[config.mk]
export PLATFORM = asap7
export DESIGN_NAME = ex_mem_register_flat
export DESIGN_NICKNAME = d
export VERILOG_FILES = /design/src/rtl/ex_mem_if.sv /design/src/rtl/ex_mem_register.sv /design/src/flat_wrapper.sv
export SDC_FILE = /design/constraint.sdc
export NUM_CORES = 1
export LEC_CHECK = 0
export ABC_AREA = 1
export BUFFER_PORTS_ARGS = -buffer_cell BUFx2_ASAP7_75t_R
export CORE_UTILIZATION = 52
export CORNER = TC
export DETAILED_ROUTE_END_ITERATION = 10
export PLACE_DENSITY = 0.83
export SYNTH_ARGS = -nofsm -noshare
export SYNTH_HDL_FRONTEND = slang
export SYNTH_SLANG_ARGS = --single-unit
[constraint.sdc]
# times in ps, capacitances in fF
create_clock -name clk -period 740 [get_ports clk]
set_clock_uncertainty 15 [all_clocks]
set_input_delay 37 -clock clk [delete_from_list [all_inputs] [get_ports clk]]
set_output_delay 37 -clock clk [all_outputs]
set_load 3 [all_outputs]
[src/rtl/ex_mem_if.sv]
// EX/MEM pipeline-register bus: EX-stage inputs, WB forwarding inputs, and
// memory-facing / MEM-WB-facing outputs.
interface ex_mem_if #(parameter int CNT_W = 32);
  logic             stall;
  logic             flush;
  logic             idex_valid;
  logic [63:0]      idex_alu_result;
  logic [63:0]      idex_rs2_data;
  logic [4:0]       idex_rs2;
  logic [4:0]       idex_rd;
  logic             idex_regwrite;
  logic             idex_memtoreg;
  logic             idex_memread;
  logic             idex_memwrite;
  logic             wb_regwrite;
  logic [4:0]       wb_rd;
  logic [63:0]      wb_data;
  logic [63:0]      address;
  logic [63:0]      write_data;
  logic             exmem_read;
  logic             exmem_write;
  logic             exmem_valid;
  logic [63:0]      exmem_alu_result;
  logic [4:0]       exmem_rd;
  logic             exmem_regwrite;
  logic             exmem_memtoreg;
  logic             exmem_fault;
  logic [CNT_W-1:0] load_count;
  logic [CNT_W-1:0] store_count;

  modport master (
    output stall, flush, idex_valid, idex_alu_result, idex_rs2_data, idex_rs2,
           idex_rd, idex_regwrite, idex_memtoreg, idex_memread, idex_memwrite,
           wb_regwrite, wb_rd, wb_data,
    input  address, write_data, exmem_read, exmem_write, exmem_valid,
           exmem_alu_result, exmem_rd, exmem_regwrite, exmem_memtoreg,
           exmem_fault, load_count, store_count
  );

  modport slave (
    input  stall, flush, idex_valid, idex_alu_result, idex_rs2_data, idex_rs2,
           idex_rd, idex_regwrite, idex_memtoreg, idex_memread, idex_memwrite,
           wb_regwrite, wb_rd, wb_data,
    output address, write_data, exmem_read, exmem_write, exmem_valid,
           exmem_alu_result, exmem_rd, exmem_regwrite, exmem_memtoreg,
           exmem_fault, load_count, store_count
  );
endinterface

[src/rtl/ex_mem_register.sv]
// EX/MEM pipeline register: stall/flush control, WB store-data forwarding,
// out-of-range fault detection and load/store event counters.
module ex_mem_register #(
  parameter int ADDR_LIMIT = 256,
  parameter int CNT_W      = 32
) (
  input  logic      clk,
  input  logic      rst,
  ex_mem_if.slave   bus
);
  localparam logic [63:0] LIMIT = 64'(ADDR_LIMIT);

  typedef struct packed {
    logic        valid;
    logic        regwrite;
    logic        memtoreg;
    logic        memread;
    logic        memwrite;
  } ctrl_t;

  typedef struct packed {
    logic [63:0] alu_result;
    logic [63:0] wdata;
    logic [4:0]  rd;
  } data_t;

  ctrl_t            ctrl_q, ctrl_d;
  data_t            data_q, data_d;
  logic             fault_q;
  logic [CNT_W-1:0] load_cnt_q, store_cnt_q;
  logic             fwd_hit, access, fault_now, capture;

  assign capture   = !bus.flush && !bus.stall;
  assign fwd_hit   = bus.wb_regwrite && (bus.wb_rd != 5'd0) && (bus.wb_rd == bus.idex_rs2);
  assign access    = bus.idex_valid && (bus.idex_memread || bus.idex_memwrite);
  assign fault_now = access && (bus.idex_alu_result >= LIMIT);

  // An out-of-range access keeps its writeback controls but never reaches memory.
  always_comb begin
    ctrl_d          = '0;
    ctrl_d.valid    = bus.idex_valid;
    ctrl_d.regwrite = bus.idex_valid && bus.idex_regwrite;
    ctrl_d.memtoreg = bus.idex_valid && bus.idex_memtoreg;
    ctrl_d.memread  = bus.idex_valid && bus.idex_memread  && !fault_now;
    ctrl_d.memwrite = bus.idex_valid && bus.idex_memwrite && !fault_now;
    data_d.alu_result = bus.idex_alu_result;
    data_d.wdata      = fwd_hit ? bus.wb_data : bus.idex_rs2_data;
    data_d.rd         = bus.idex_rd;
  end

  always_ff @(posedge clk or posedge rst) begin
    if (rst) begin
      ctrl_q      <= '0;
      data_q      <= '0;
      fault_q     <= 1'b0;
      load_cnt_q  <= '0;
      store_cnt_q <= '0;
    end else if (bus.flush) begin
      ctrl_q <= '0;
    end else if (capture) begin
      ctrl_q <= ctrl_d;
      data_q <= data_d;
      if (fault_now)       fault_q     <= 1'b1;
      if (ctrl_d.memread)  load_cnt_q  <= load_cnt_q + CNT_W'(1);
      if (ctrl_d.memwrite) store_cnt_q <= store_cnt_q + CNT_W'(1);
    end
  end

  assign bus.address          = data_q.alu_result;
  assign bus.write_data       = data_q.wdata;
  assign bus.exmem_read       = ctrl_q.memread;
  assign bus.exmem_write      = ctrl_q.memwrite;
  assign bus.exmem_valid      = ctrl_q.valid;
  assign bus.exmem_alu_result = data_q.alu_result;
  assign bus.exmem_rd         = data_q.rd;
  assign bus.exmem_regwrite   = ctrl_q.regwrite;
  assign bus.exmem_memtoreg   = ctrl_q.memtoreg;
  assign bus.exmem_fault      = fault_q;
  assign bus.load_count       = load_cnt_q;
  assign bus.store_count      = store_cnt_q;
endmodule
[src/flat_wrapper.sv]
// flat-port wrapper written by rule: the top's interface ports become plain ports
module ex_mem_register_flat 
#(
  parameter int ADDR_LIMIT = 256,
  parameter int CNT_W      = 32
)
  (clk, rst, bus_stall, bus_flush, bus_idex_valid, bus_idex_alu_result, bus_idex_rs2_data, bus_idex_rs2, bus_idex_rd, bus_idex_regwrite, bus_idex_memtoreg, bus_idex_memread, bus_idex_memwrite, bus_wb_regwrite, bus_wb_rd, bus_wb_data, bus_address, bus_write_data, bus_exmem_read, bus_exmem_write, bus_exmem_valid, bus_exmem_alu_result, bus_exmem_rd, bus_exmem_regwrite, bus_exmem_memtoreg, bus_exmem_fault, bus_load_count, bus_store_count);
  ex_mem_if #(.CNT_W(CNT_W)) bus_i ();
  input  logic clk;
  input  logic rst;
  input wire logic [$bits(bus_i.stall)-1:0] bus_stall;
  input wire logic [$bits(bus_i.flush)-1:0] bus_flush;
  input wire logic [$bits(bus_i.idex_valid)-1:0] bus_idex_valid;
  input wire logic [$bits(bus_i.idex_alu_result)-1:0] bus_idex_alu_result;
  input wire logic [$bits(bus_i.idex_rs2_data)-1:0] bus_idex_rs2_data;
  input wire logic [$bits(bus_i.idex_rs2)-1:0] bus_idex_rs2;
  input wire logic [$bits(bus_i.idex_rd)-1:0] bus_idex_rd;
  input wire logic [$bits(bus_i.idex_regwrite)-1:0] bus_idex_regwrite;
  input wire logic [$bits(bus_i.idex_memtoreg)-1:0] bus_idex_memtoreg;
  input wire logic [$bits(bus_i.idex_memread)-1:0] bus_idex_memread;
  input wire logic [$bits(bus_i.idex_memwrite)-1:0] bus_idex_memwrite;
  input wire logic [$bits(bus_i.wb_regwrite)-1:0] bus_wb_regwrite;
  input wire logic [$bits(bus_i.wb_rd)-1:0] bus_wb_rd;
  input wire logic [$bits(bus_i.wb_data)-1:0] bus_wb_data;
  output wire logic [$bits(bus_i.address)-1:0] bus_address;
  output wire logic [$bits(bus_i.write_data)-1:0] bus_write_data;
  output wire logic [$bits(bus_i.exmem_read)-1:0] bus_exmem_read;
  output wire logic [$bits(bus_i.exmem_write)-1:0] bus_exmem_write;
  output wire logic [$bits(bus_i.exmem_valid)-1:0] bus_exmem_valid;
  output wire logic [$bits(bus_i.exmem_alu_result)-1:0] bus_exmem_alu_result;
  output wire logic [$bits(bus_i.exmem_rd)-1:0] bus_exmem_rd;
  output wire logic [$bits(bus_i.exmem_regwrite)-1:0] bus_exmem_regwrite;
  output wire logic [$bits(bus_i.exmem_memtoreg)-1:0] bus_exmem_memtoreg;
  output wire logic [$bits(bus_i.exmem_fault)-1:0] bus_exmem_fault;
  output wire logic [$bits(bus_i.load_count)-1:0] bus_load_count;
  output wire logic [$bits(bus_i.store_count)-1:0] bus_store_count;
  assign bus_i.stall = bus_stall;
  assign bus_i.flush = bus_flush;
  assign bus_i.idex_valid = bus_idex_valid;
  assign bus_i.idex_alu_result = bus_idex_alu_result;
  assign bus_i.idex_rs2_data = bus_idex_rs2_data;
  assign bus_i.idex_rs2 = bus_idex_rs2;
  assign bus_i.idex_rd = bus_idex_rd;
  assign bus_i.idex_regwrite = bus_idex_regwrite;
  assign bus_i.idex_memtoreg = bus_idex_memtoreg;
  assign bus_i.idex_memread = bus_idex_memread;
  assign bus_i.idex_memwrite = bus_idex_memwrite;
  assign bus_i.wb_regwrite = bus_wb_regwrite;
  assign bus_i.wb_rd = bus_wb_rd;
  assign bus_i.wb_data = bus_wb_data;
  assign bus_address = bus_i.address;
  assign bus_write_data = bus_i.write_data;
  assign bus_exmem_read = bus_i.exmem_read;
  assign bus_exmem_write = bus_i.exmem_write;
  assign bus_exmem_valid = bus_i.exmem_valid;
  assign bus_exmem_alu_result = bus_i.exmem_alu_result;
  assign bus_exmem_rd = bus_i.exmem_rd;
  assign bus_exmem_regwrite = bus_i.exmem_regwrite;
  assign bus_exmem_memtoreg = bus_i.exmem_memtoreg;
  assign bus_exmem_fault = bus_i.exmem_fault;
  assign bus_load_count = bus_i.load_count;
  assign bus_store_count = bus_i.store_count;
  ex_mem_register #(.ADDR_LIMIT(ADDR_LIMIT), .CNT_W(CNT_W)) u_core (.clk(clk), .rst(rst), .bus(bus_i));
endmodule
Word level (Yosys, flattened, before mapping):

Cells that the tools add are included.

* register bits after elaboration: 203
* word-level logic and storage cells: 40
* bits of input ports: 217
* output and inout bits: 267

* mux-type cells: 3
* bitwise operators: 1
* add/subtract/negate cells: 2
* magnitude comparators: 1
* reductions and logical operators: 21
* equality and inequality tests: 1

Operators with widths (count)
* adder 32 x 1 -> 32 bit, second input constant: 2
* greater-or-equal comparator 64 x 9 -> 1 bit, second input constant: 1
* two-way mux 64 bit: 1
* logical AND 1 bit: 11
* two-way mux 5 bit: 2
* AND reduction 3 bit: 3
* == test 5 bit: 1
* nonzero test 5 bit: 1
* zero test 1 bit: 3
* AND reduction 2 bit: 1
* nonzero test 2 bit: 1
* logical OR 1 bit: 1
* NOT 1 bit: 1

Depth between registers and ports, before layout:

Gate-level depths: netlist of run 1.

* depth after elaboration: 7
* mapped depth: 10
* depth with buffers taken out: 9

Least setup slack after synthesis of run 1:

Ideal clock, no wire load.

* path kind: register -> register
* start point: register u_core.load_cnt_q[4], in the netlist u_core.bus.load_count[4]
* end point: register u_core.load_cnt_q[29], in the netlist u_core.bus.load_count[29]
* buffers on the path: 0
* slack: 441.7 ps
* cell stages (with the launch flop): 10
* library setup time: 27.5 ps
* data arrival time: 255.8 ps
* path through: DFFASRHQNx1 NOR2x1 NAND2x1 NOR2x2 NAND2x1 INVx1 NAND2x1 NOR2x1 XOR2x2 OAI21x1

* longest elaborated chain between the ends: 1

RTL lines
* from (decl): line ex_mem_register.sv:30 `logic [CNT_W-1:0] load_cnt_q, store_cnt_q;`
* from (signal assigned): line ex_mem_register.sv:64 `if (ctrl_d.memread) load_cnt_q <= load_cnt_q + CNT_W'(1);`
* adder 32 x 1 -> 32 bit: line ex_mem_register.sv:64

No other way between the ends.
A chain may end at the register's enable or synchronous reset.

Final worst setup path of run 1:

* start point: input port bus_stall
* end point: register u_core.data_q, in the netlist u_core.bus.address[21]

* longest elaborated chain between the ends: 3

RTL lines
* from (decl): line flat_wrapper.sv:11 `input wire logic [$bits(bus_i.stall)-1:0] bus_stall;`
* zero test 1 bit: line ex_mem_register.sv:33 `assign capture = !bus.flush && !bus.stall;`
* logical AND 1 bit: line ex_mem_register.sv:33
* AND reduction 2 bit (no source line)
* to (signal assigned): line ex_mem_register.sv:62 `data_q <= data_d;`
* to (decl): line ex_mem_register.sv:28 `data_t data_q, data_d;`

No other way between the ends.

==> results of run 1 <==
## cell usage after synthesis (2+ instances only)
cell type / number / share of area
OR3x1: 2 / 0.00091
NAND2x1: 58 / 0.026
NOR3x1: 51 / 0.043
XNOR2x2: 2 / 0.0017
BUFx2: 121 / 0.046
NOR2x1: 196 / 0.089
AND3x1: 16 / 0.0073
AO32x1: 2 / 0.0012
AO21x1: 137 / 0.063
OAI21x1: 186 / 0.11
NAND2x2: 7 / 0.0053
NAND3x2: 2 / 0.0030
XOR2x2: 25 / 0.021
AND2x2: 72 / 0.033
BUFx6f: 5 / 0.0038
AND4x1: 5 / 0.0027
NAND3x1: 16 / 0.013
BUFx12f: 4 / 0.0055
INVx2: 7 / 0.0021
INVx1: 315 / 0.072
DFFASRHQNx1: 203 / 0.40
AOI21x1: 42 / 0.026
NOR2x2: 17 / 0.013
OR4x1: 8 / 0.0043
## cell families after synthesis
group                  count (synthesis)  share of synthesized area
buffers and inverters                454                      0.130
AND/OR/NAND/NOR                      451                      0.242
AO/OA/AOI/OAI                        369                      0.204
flip-flops                           203                      0.401
XOR/XNOR                              27                     0.0226
other                                  1                   0.000228
## cell type report
class | count | share of cell area
clock inverter | 3 | 0.000913
tap | 140 | 0.0142
inverter | 322 | 0.0496
clock buffer | 45 | 0.0260
timing repair buffer | 1171 | 0.298
sequential | 203 | 0.268
tie | 203 | 0.0309
multi-input combinational | 847 | 0.312
## where the power goes
| part | total, uW | internal (uW) | switching (uW) |
|---|---|---|---|
| clock network | 324 | 194 | 131 |
| logic | 319 | 150 | 169 |
| registers | 293 | 269 | 24.5 |
| total | 937 | 612 | 325 |
## what timing repair did
action | CTS | global route
hold endpoints to repair | 184 | 139
setup buffers | 0 | 0
hold buffers | 453 | 228
## how the worst max path moves through the flow
stage	start	to
final	bus_stall	u_core.bus.address[21]$_DFFE_PP0P_
after floorplan	rst	u_core.bus.address[0]$_DFFE_PP0P_
after CTS	u_core.bus.load_count[1]$_DFFE_PP0P_	u_core.bus.load_count[27]$_DFFE_PP0P_
after global placement	bus_stall	u_core.bus.store_count[1]$_DFFE_PP0P_
after detailed placement	bus_stall	u_core.bus.store_count[1]$_DFFE_PP0P_
after global routing	bus_stall	u_core.bus.write_data[0]$_DFFE_PP0P_
## routing by layer
layer / share of wire / GRT usage
M7: 0 / 0.000997
M6: 0 / 0
M4: 0.16 / 0.0526
M3: 0.51 / 0.344
M2: 0.25 / 0.312
M5: 0.089 / 0.0764
## flip-flops by register name (all words and copies together), names as in the netlist
register / flops
u_core.bus.address: 64
u_core.bus.write_data: 64
u_core.bus.load_count: 32
u_core.bus.store_count: 32
u_core.bus.exmem_rd: 5
u_core.bus.exmem_fault: 1
u_core.bus.exmem_memtoreg: 1
u_core.bus.exmem_read: 1
u_core.bus.exmem_regwrite: 1
u_core.bus.exmem_valid: 1
u_core.bus.exmem_write: 1
## worst reg2reg max path, stage delays in order (launching register included)
cell and delay [ps]:
DFFASRHQNx1 77, NOR2x1 33, NAND2x1 29, NOR2x1 29
NAND2x2 33, NOR2x1 28, NAND2x1 17, XOR2x2 29
OAI21x1 11
## per-stage QoR
step                utilization  instance area (um^2)  setup WS (ps)  power [uW]  instances
floorplan                     -                   201            131         443       1707
global placement          0.635                   230            325         512       2205
detailed placement        0.635                   230            315         515       2205
CTS                       0.747                   271            417         886       2706
global route              0.793                   287            378         955       2934
finish                    0.793                   287            340         937       2934
==> run metrics, run 1 <==
Via density 6.84; Crit-path slowest cell BUFx2; CP Class input pin to flip-flop; Mean Syn Cell Area 0.127 um^2; M4 WL 1130 um; fillers 1237; CP max stage delay 94 ps; #FFs+latches synth 203; Power per Cell Area 3260 mW/mm^2; worst slew pin tran 485 ps; final hold vios 0; Area Overhead vs Synth 49.9%; Final nets 2992; Initial Util 0.529; share of cells above drive strength 1 0.485; I/O Buffers 483; predominant post-synthesis flop cell DFFASRHQNx1; Synth Warn # 1; Seq/Total Area, Yosys 0.401; root buffer cell BUFx4; reg2reg end u_core.bus.store_count[26]$_DFFE_PP0P_; worst path cell trace BUFx2, NOR2x2, BUFx10, NOR2x1, AO21x1, BUFx2; DR WL M3 3670 um; largest net degree at the start of global routing 155; setup TNS 0 ps; R2R Setup Slk 414 ps; DRC 0; vias in the first global route 18000; reg2reg path depth 8; H-tree depth 1; WL per Instance 2.47 um; post-synthesis cell type count 30; Post-Syn Area 192 um^2; outcome finished with violations; Max Fclk 2500 MHz; routability congestion estimate 0.608; clock buffer depth 3; final setup vio count 0; failing checks max-slew violations; FP Rows 70; leakage 0.217 uW; crit path time final 400 ps; Max-Cap Viols 0; worst path bufs/invs 3; Period Utilization, post-route 0.540; Detailed Routing Iterations Pass 1 4; Levels on crit path 6; max-slew headroom at the worst pin -0.515; RSZ-0062 raised after global routing false; Skew-Pair Late Insertion Delay 102 ps; max-slew violations 145; worst hold slack 2.23 ps; grt ovf 0; CP Max Fanout 154; Die Span Y 21.2 um; Die W 21.2 um; Crit path required time 805 ps; Largest delay share family, worst path buffers and inverters; Detail Route Antenna Nets 0; num ports 484; DIE AREA 449 um^2; commonest non-fill, non-tap cell in the layout BUFx2; DRT iter0 DRCs 474; Sinks on Clock Net 203; Peak VDD IR 1.40 mV; first-pass GRT wire length 9370 um; multi-input logic area 89.7 um^2; Register Area 77.0 um^2; most frequent cells in the layout BUFx2, INVx1, DFFASRHQNx1, TIEHIx1, NOR2x1; clock-pin slew on the worst setup and hold paths 18 ps; M2 Wirelength 1810 um; CP arrival 465 ps; Setup crit start kind input pin; dpl hpwl 3790 um; reg2reg start u_core.bus.store_count[5]$_DFFE_PP0P_; gr usage total 0.161; TritonCTS buffer count 27; total number of vias 20100; post-cts resize count 0; Hold Crit Class input pin to asynchronous set/reset pin; CP Capture Type flip-flop; CTS tree done; Syn Inst Count 1505; fraction of registers with async set/reset 1.00; # diodes 0; drt total wl 7250 um; area of the core 362 um^2; most frequent cell on the critical path BUFx2
(Power assumes the default switching activity.)
==> run 2, diff against run 1 <==
- CORE_UTILIZATION: 52 -> 48
- PLACE_DENSITY: 0.83 -> 0.8
- clock period: 740 -> 350 ps (I/O delays scaled with it)
==> run 2 against run 1 <==
Compared with the run above:
- the run now ends clean
- first-iteration DRC count is 4.6% lower
- non-clock buffer count grew 234
- power rose by 110%
- final area increased by 5.7%
- register-to-register slack worse by 390 ps
- die area is 7.5% higher
- sequential cell count unchanged
- sequential power grew 110%
- core utilization fell by 1.9 points
- hold slack better by 2.2 ps
==> run metrics, run 2 (synthesis results as in run 1) <==
largest net degree at the start of global routing 93; Final nets 3225; Crit-path slowest cell DFFASRHQNx1; final setup vio count 0; share of cells above drive strength 1 0.525; Area Overhead vs Synth 58.5%; FP Rows 73; dpl hpwl 3760 um; Register Area 77.0 um^2; total number of vias 21600; most frequent cells in the layout BUFx2, INVx1, DFFASRHQNx1, TIEHIx1, NOR2x1; Non-Filler Instances 3171; WL per Instance 2.49 um; CP max stage delay 77 ps; Peak VDD IR 2.59 mV; crit path time final 322 ps; setup TNS 0 ps; drt total wl 7900 um; vias in the first global route 17400; H-tree depth 1; TritonCTS buffer count 26; clock buffer depth 3; Via density 6.82; CP arrival 387 ps; I/O Buffers 483; DR WL M3 3880 um; DRT iter0 DRCs 452; multi-input logic area 89.7 um^2; grt ovf 0; DIE AREA 483 um^2; placed insts 2223; final hold vios 0; RSZ-0062 raised after global routing false; Detail Route Antenna Nets 0; Hold Crit Class input pin to asynchronous set/reset pin; R2R Setup Slk 28 ps; CP Capture Type flip-flop; worst path cell trace NOR2x1, NAND2x1, NOR2x1, NAND2x2, NOR2x1, NAND2x1, XOR2x2, OAI21x1; Period Utilization, post-route 0.920; commonest non-fill, non-tap cell in the layout BUFx2; clock-pin slew on the worst setup and hold paths 17 ps; fillers 1386; Setup crit start kind flip-flop; worst path bufs/invs 0; CP Class flip-flop to flip-flop; most frequent cell on the critical path NOR2x1; num ports 484; max-slew headroom at the worst pin 0.198; leakage 0.234 uW; Die Span Y 22.0 um; fin area 304 um^2; max-slew violations 0; worst slew pin tran 257 ps; Power per Cell Area 6500 mW/mm^2; M2 Wirelength 1970 um; Detailed Routing Iterations Pass 1 4; Sinks on Clock Net 203; routability congestion estimate 0.597; CTS tree done; gr usage total 0.143; worst hold slack 4.45 ps; total power 1980 uW; Die W 22.0 um; Crit path required time 415 ps; # diodes 0; Max Fclk 3110 MHz; Largest delay share family, worst path simple AND/OR/NAND/NOR gates; Max-Cap Viols 0; root buffer cell BUFx4; post-cts resize count 0; outcome finished, final reports clean; CP Max Fanout 6; Skew-Pair Late Insertion Delay 103 ps; first-pass GRT wire length 8940 um; placed cell area 231 um^2; DRC 0; area of the core 393 um^2; M4 WL 1240 um; Initial Util 0.488
[run 2: metrics by stage]
step	util	setup WS, ps
finish	0.774	28.1
global route	0.774	20.2
global placement	0.589	36.7
detailed placement	0.589	34.0
floorplan	-	47.6
CTS	0.691	34.5
[run 2: what timing repair did]
action                    in CTS  in global routing
hold buffers                 457                446
setup buffers                  0                  0
hold endpoints to repair     401                340
[run 2: layer usage]
layer,global-route usage,up-vias,share of wire
M3,0.299,2581,0.49
M1,-,7364,-
M6,0,0,0.00013
M2,0.290,11000,0.25
M5,0.0617,6,0.10
M7,0,-,0
M4,0.0510,670,0.16
[run 2: worst min-delay path, cell delays in order]
cell,delay (ps)
BUFx2,15
BUFx2,17
BUFx2,17
BUFx2,17
BUFx2,21
INVx5,11
BUFx3,35
[run 2: final timing paths]
check	start	end	cells after the start
worst min register to register	u_core.bus.load_count[1]$_DFFE_PP0P_	u_core.bus.load_count[1]$_DFFE_PP0P_	1
worst min-delay path	rst	u_core.bus.store_count[4]$_DFFE_PP0P_	7
worst max-delay path	u_core.bus.store_count[5]$_DFFE_PP0P_	u_core.bus.store_count[26]$_DFFE_PP0P_	8
min in group clk	bus_idex_rs2_data[46]	u_core.bus.write_data[46]$_DFFE_PP0P_	8
max in group asynchronous	rst	u_core.bus.address[23]$_DFFE_PP0P_	7
worst max register to register	u_core.bus.store_count[5]$_DFFE_PP0P_	u_core.bus.store_count[26]$_DFFE_PP0P_	8
[run 2: cell type report]
type	instances	area share
Multi-Input combinational cell	847	0.295
Tap cell	146	0.0140
Clock buffer	45	0.0217
Tie cell	203	0.0292
Inverter	322	0.0470
Timing Repair Buffer	1405	0.340
Sequential cell	203	0.253
[run 2: power breakdown]
| part | switching (uW) | total, uW | internal [uW] |
|---|---|---|---|
| combinational | 382 | 741 | 358 |
| sequential | 53.9 | 622 | 568 |
| clock | 266 | 614 | 347 |
==> run 3, diff against run 2 <==
- BUFFER_PORTS_ARGS: -buffer_cell BUFx2_ASAP7_75t_R -> not set
- CORE_UTILIZATION: 48 -> 52
- DONT_BUFFER_PORTS: not set -> 1
- PLACE_DENSITY: 0.8 -> 0.71
- clock period: 350 -> 300 ps (I/O delays scaled with it)
==> run 3 against run 2 <==
Compared with the run above:
- the run now ends with negative hold slack, max-slew violations, negative setup slack unresolved
- non-clock buffer count down 507
- final area fell by 11%
- final cell count is 16% lower
- critical path type is now input pin to flip-flop
==> run metrics, run 3 (synthesis results as in run 1) <==
clock buffer depth 3; Final Util 0.744; M4 WL 922 um; share of cells above drive strength 1 0.431; root buffer cell BUFx4; leakage 0.209 uW; Final nets 2718; CP arrival 411 ps; final hold vios 117; GRT busiest layer M3; drt total wl 6330 um; final setup vio count 60; total number of vias 18100; routability congestion estimate 0.612; Max-Cap Viols 0; Skew-Pair Late Insertion Delay 101 ps; CTS tree done; commonest non-fill, non-tap cell in the layout BUFx2; Crit path required time 364 ps; max-slew violations 50; failing checks negative hold slack, max-slew violations, negative setup slack; total power 2200 uW; CP Capture Type flip-flop; WL per Instance 2.38 um; Detail Route Antenna Nets 0; grt ovf 0; switching share of power 0.340; Crit-path slowest cell BUFx3; gr usage total 0.131; M2 usage 0.263; Sinks on Clock Net 203; worst path cell trace BUFx3, NOR2x2, BUFx10, NOR2x1, AO21x1, BUFx2, BUFx2, BUFx2; fillers 1329; largest net degree at the start of global routing 127; M2 Wirelength 1710 um; Internal 1450 uW; clock network power share 0.368; Die W 21.2 um; Non-Filler Instances 2661; # diodes 0; Initial Util 0.529; num ports 484; I/O Buffers 0; CP max stage delay 63 ps; Power per Cell Area 8150 mW/mm^2; most frequent cell on the critical path BUFx2; worst hold slack -71.7 ps; DR WL M3 3250 um; Detailed Routing Iterations Pass 1 4; most frequent cells in the layout BUFx2, INVx1, DFFASRHQNx1, TIEHIx1, NOR2x1; Flop pwr share 0.328; Die Span Y 21.2 um; Via density 6.80; DRC 0; global-route M3 utilization 0.271; H-tree depth 1; worst path bufs/invs 5; Logic pwr share 0.303; dpl hpwl 3540 um; clock-pin slew on the worst setup and hold paths 17 ps; Setup crit start kind input pin; RSZ-0062 raised after global routing true; CP Class input pin to flip-flop; Hold Crit Class input pin to flip-flop; CP Max Fanout 80; FP Rows 70; DIE AREA 449 um^2; Period Utilization, post-route 1.16; placed insts 1792; first-pass GRT wire length 7610 um; Largest delay share family, worst path buffers and inverters; max-slew headroom at the worst pin -0.254; Peak VDD IR 4.33 mV; worst slew pin tran 401 ps; area of the core 362 um^2; M4 usage 0.0609; vias in the first global route 14100; P_sw 747 uW; outcome finished with violations; Area Overhead vs Synth 40.7%; TritonCTS buffer count 26; Max Fclk 2880 MHz; crit path time final 347 ps; fin worst setup slack -47.4 ps; DRT iter0 DRCs 415
-- run 3: cell count changes in the layout (fill, tap and decap cells not counted), sizes merged --
cell  before  now
INV      322  324
BUF     1450  944
-- run 3: worst register-to-register path, stage by stage (launching register included) --
cell	delay, ps
DFFASRHQNx1	70
NOR2x2	28
NAND2x1	32
NOR2x1	21
NAND2x1	27
NOR3x1	32
AOI21x1	20
NOR2x1	16
OAI21x1	13
-- run 3: final cells by class --
type,count,area [um^2],share of cell area
Multi-Input combinational cell,847,89.9,0.333
Sequential cell,203,77.0,0.285
Timing Repair Buffer,898,67.7,0.251
Inverter,322,14.3,0.0530
Tie cell,203,8.88,0.0329
Clock buffer,46,7.73,0.0286
Tap cell,140,4.08,0.0151
Clock inverter,2,0.146,0.000541
-- run 3: final timing paths --
kind | depth (start not counted) | slack (ps) | start | endpoint
max | 8 | -47 | bus_stall | u_core.bus.address[57]$_DFFE_PP0P_
min | 3 | -72 | bus_idex_rs2_data[60] | u_core.bus.write_data[60]$_DFFE_PP0P_
max reg2reg | 8 | 3 | u_core.bus.store_count[1]$_DFFE_PP0P_ | u_core.bus.store_count[27]$_DFFE_PP0P_
min reg2reg | 1 | 52 | u_core.bus.store_count[2]$_DFFE_PP0P_ | u_core.bus.store_count[2]$_DFFE_PP0P_
max in group asynchronous | 8 | 184 | rst | u_core.bus.load_count[14]$_DFFE_PP0P_
min in group asynchronous | 8 | 19 | rst | u_core.bus.store_count[20]$_DFFE_PP0P_
-- run 3: layer usage --
layer / part of all wire / vias to the layer above
M7: 0 / -
M6: 0.0025 / 4
M5: 0.067 / 12
M4: 0.15 / 465
M3: 0.51 / 1894
M2: 0.27 / 9358
M1: - / 6353
-- run 3: timing repair --
item | in CTS | in global routing
pin swaps | 1 | 6
endpoints found under the hold margin | 406 | 164
hold buffers | 371 | 447
setup buffers | 1 | 3
endpoints found under the setup margin | 2 | 65
-- run 3: through the flow --
stage	cell area (um^2)	worst slack, ps	TNS (ps)
floorplan	201	0.116	0
global placement	202	9.29	0
detailed placement	202	4.39	0
CTS	237	5.38	0
global route	270	-5.71	-20.5
finish	270	-47.4	-1064
-- run 3: power groups by stage --
stage                     sequential, uW  clock (uW)  combinational (uW)
final                                721         810                 667
after global routing                 722         833                 684
after detailed placement             723           0                 372
after global placement               723           0                 369
after CTS                            712         801                 494
after floorplan                      718           0                 372
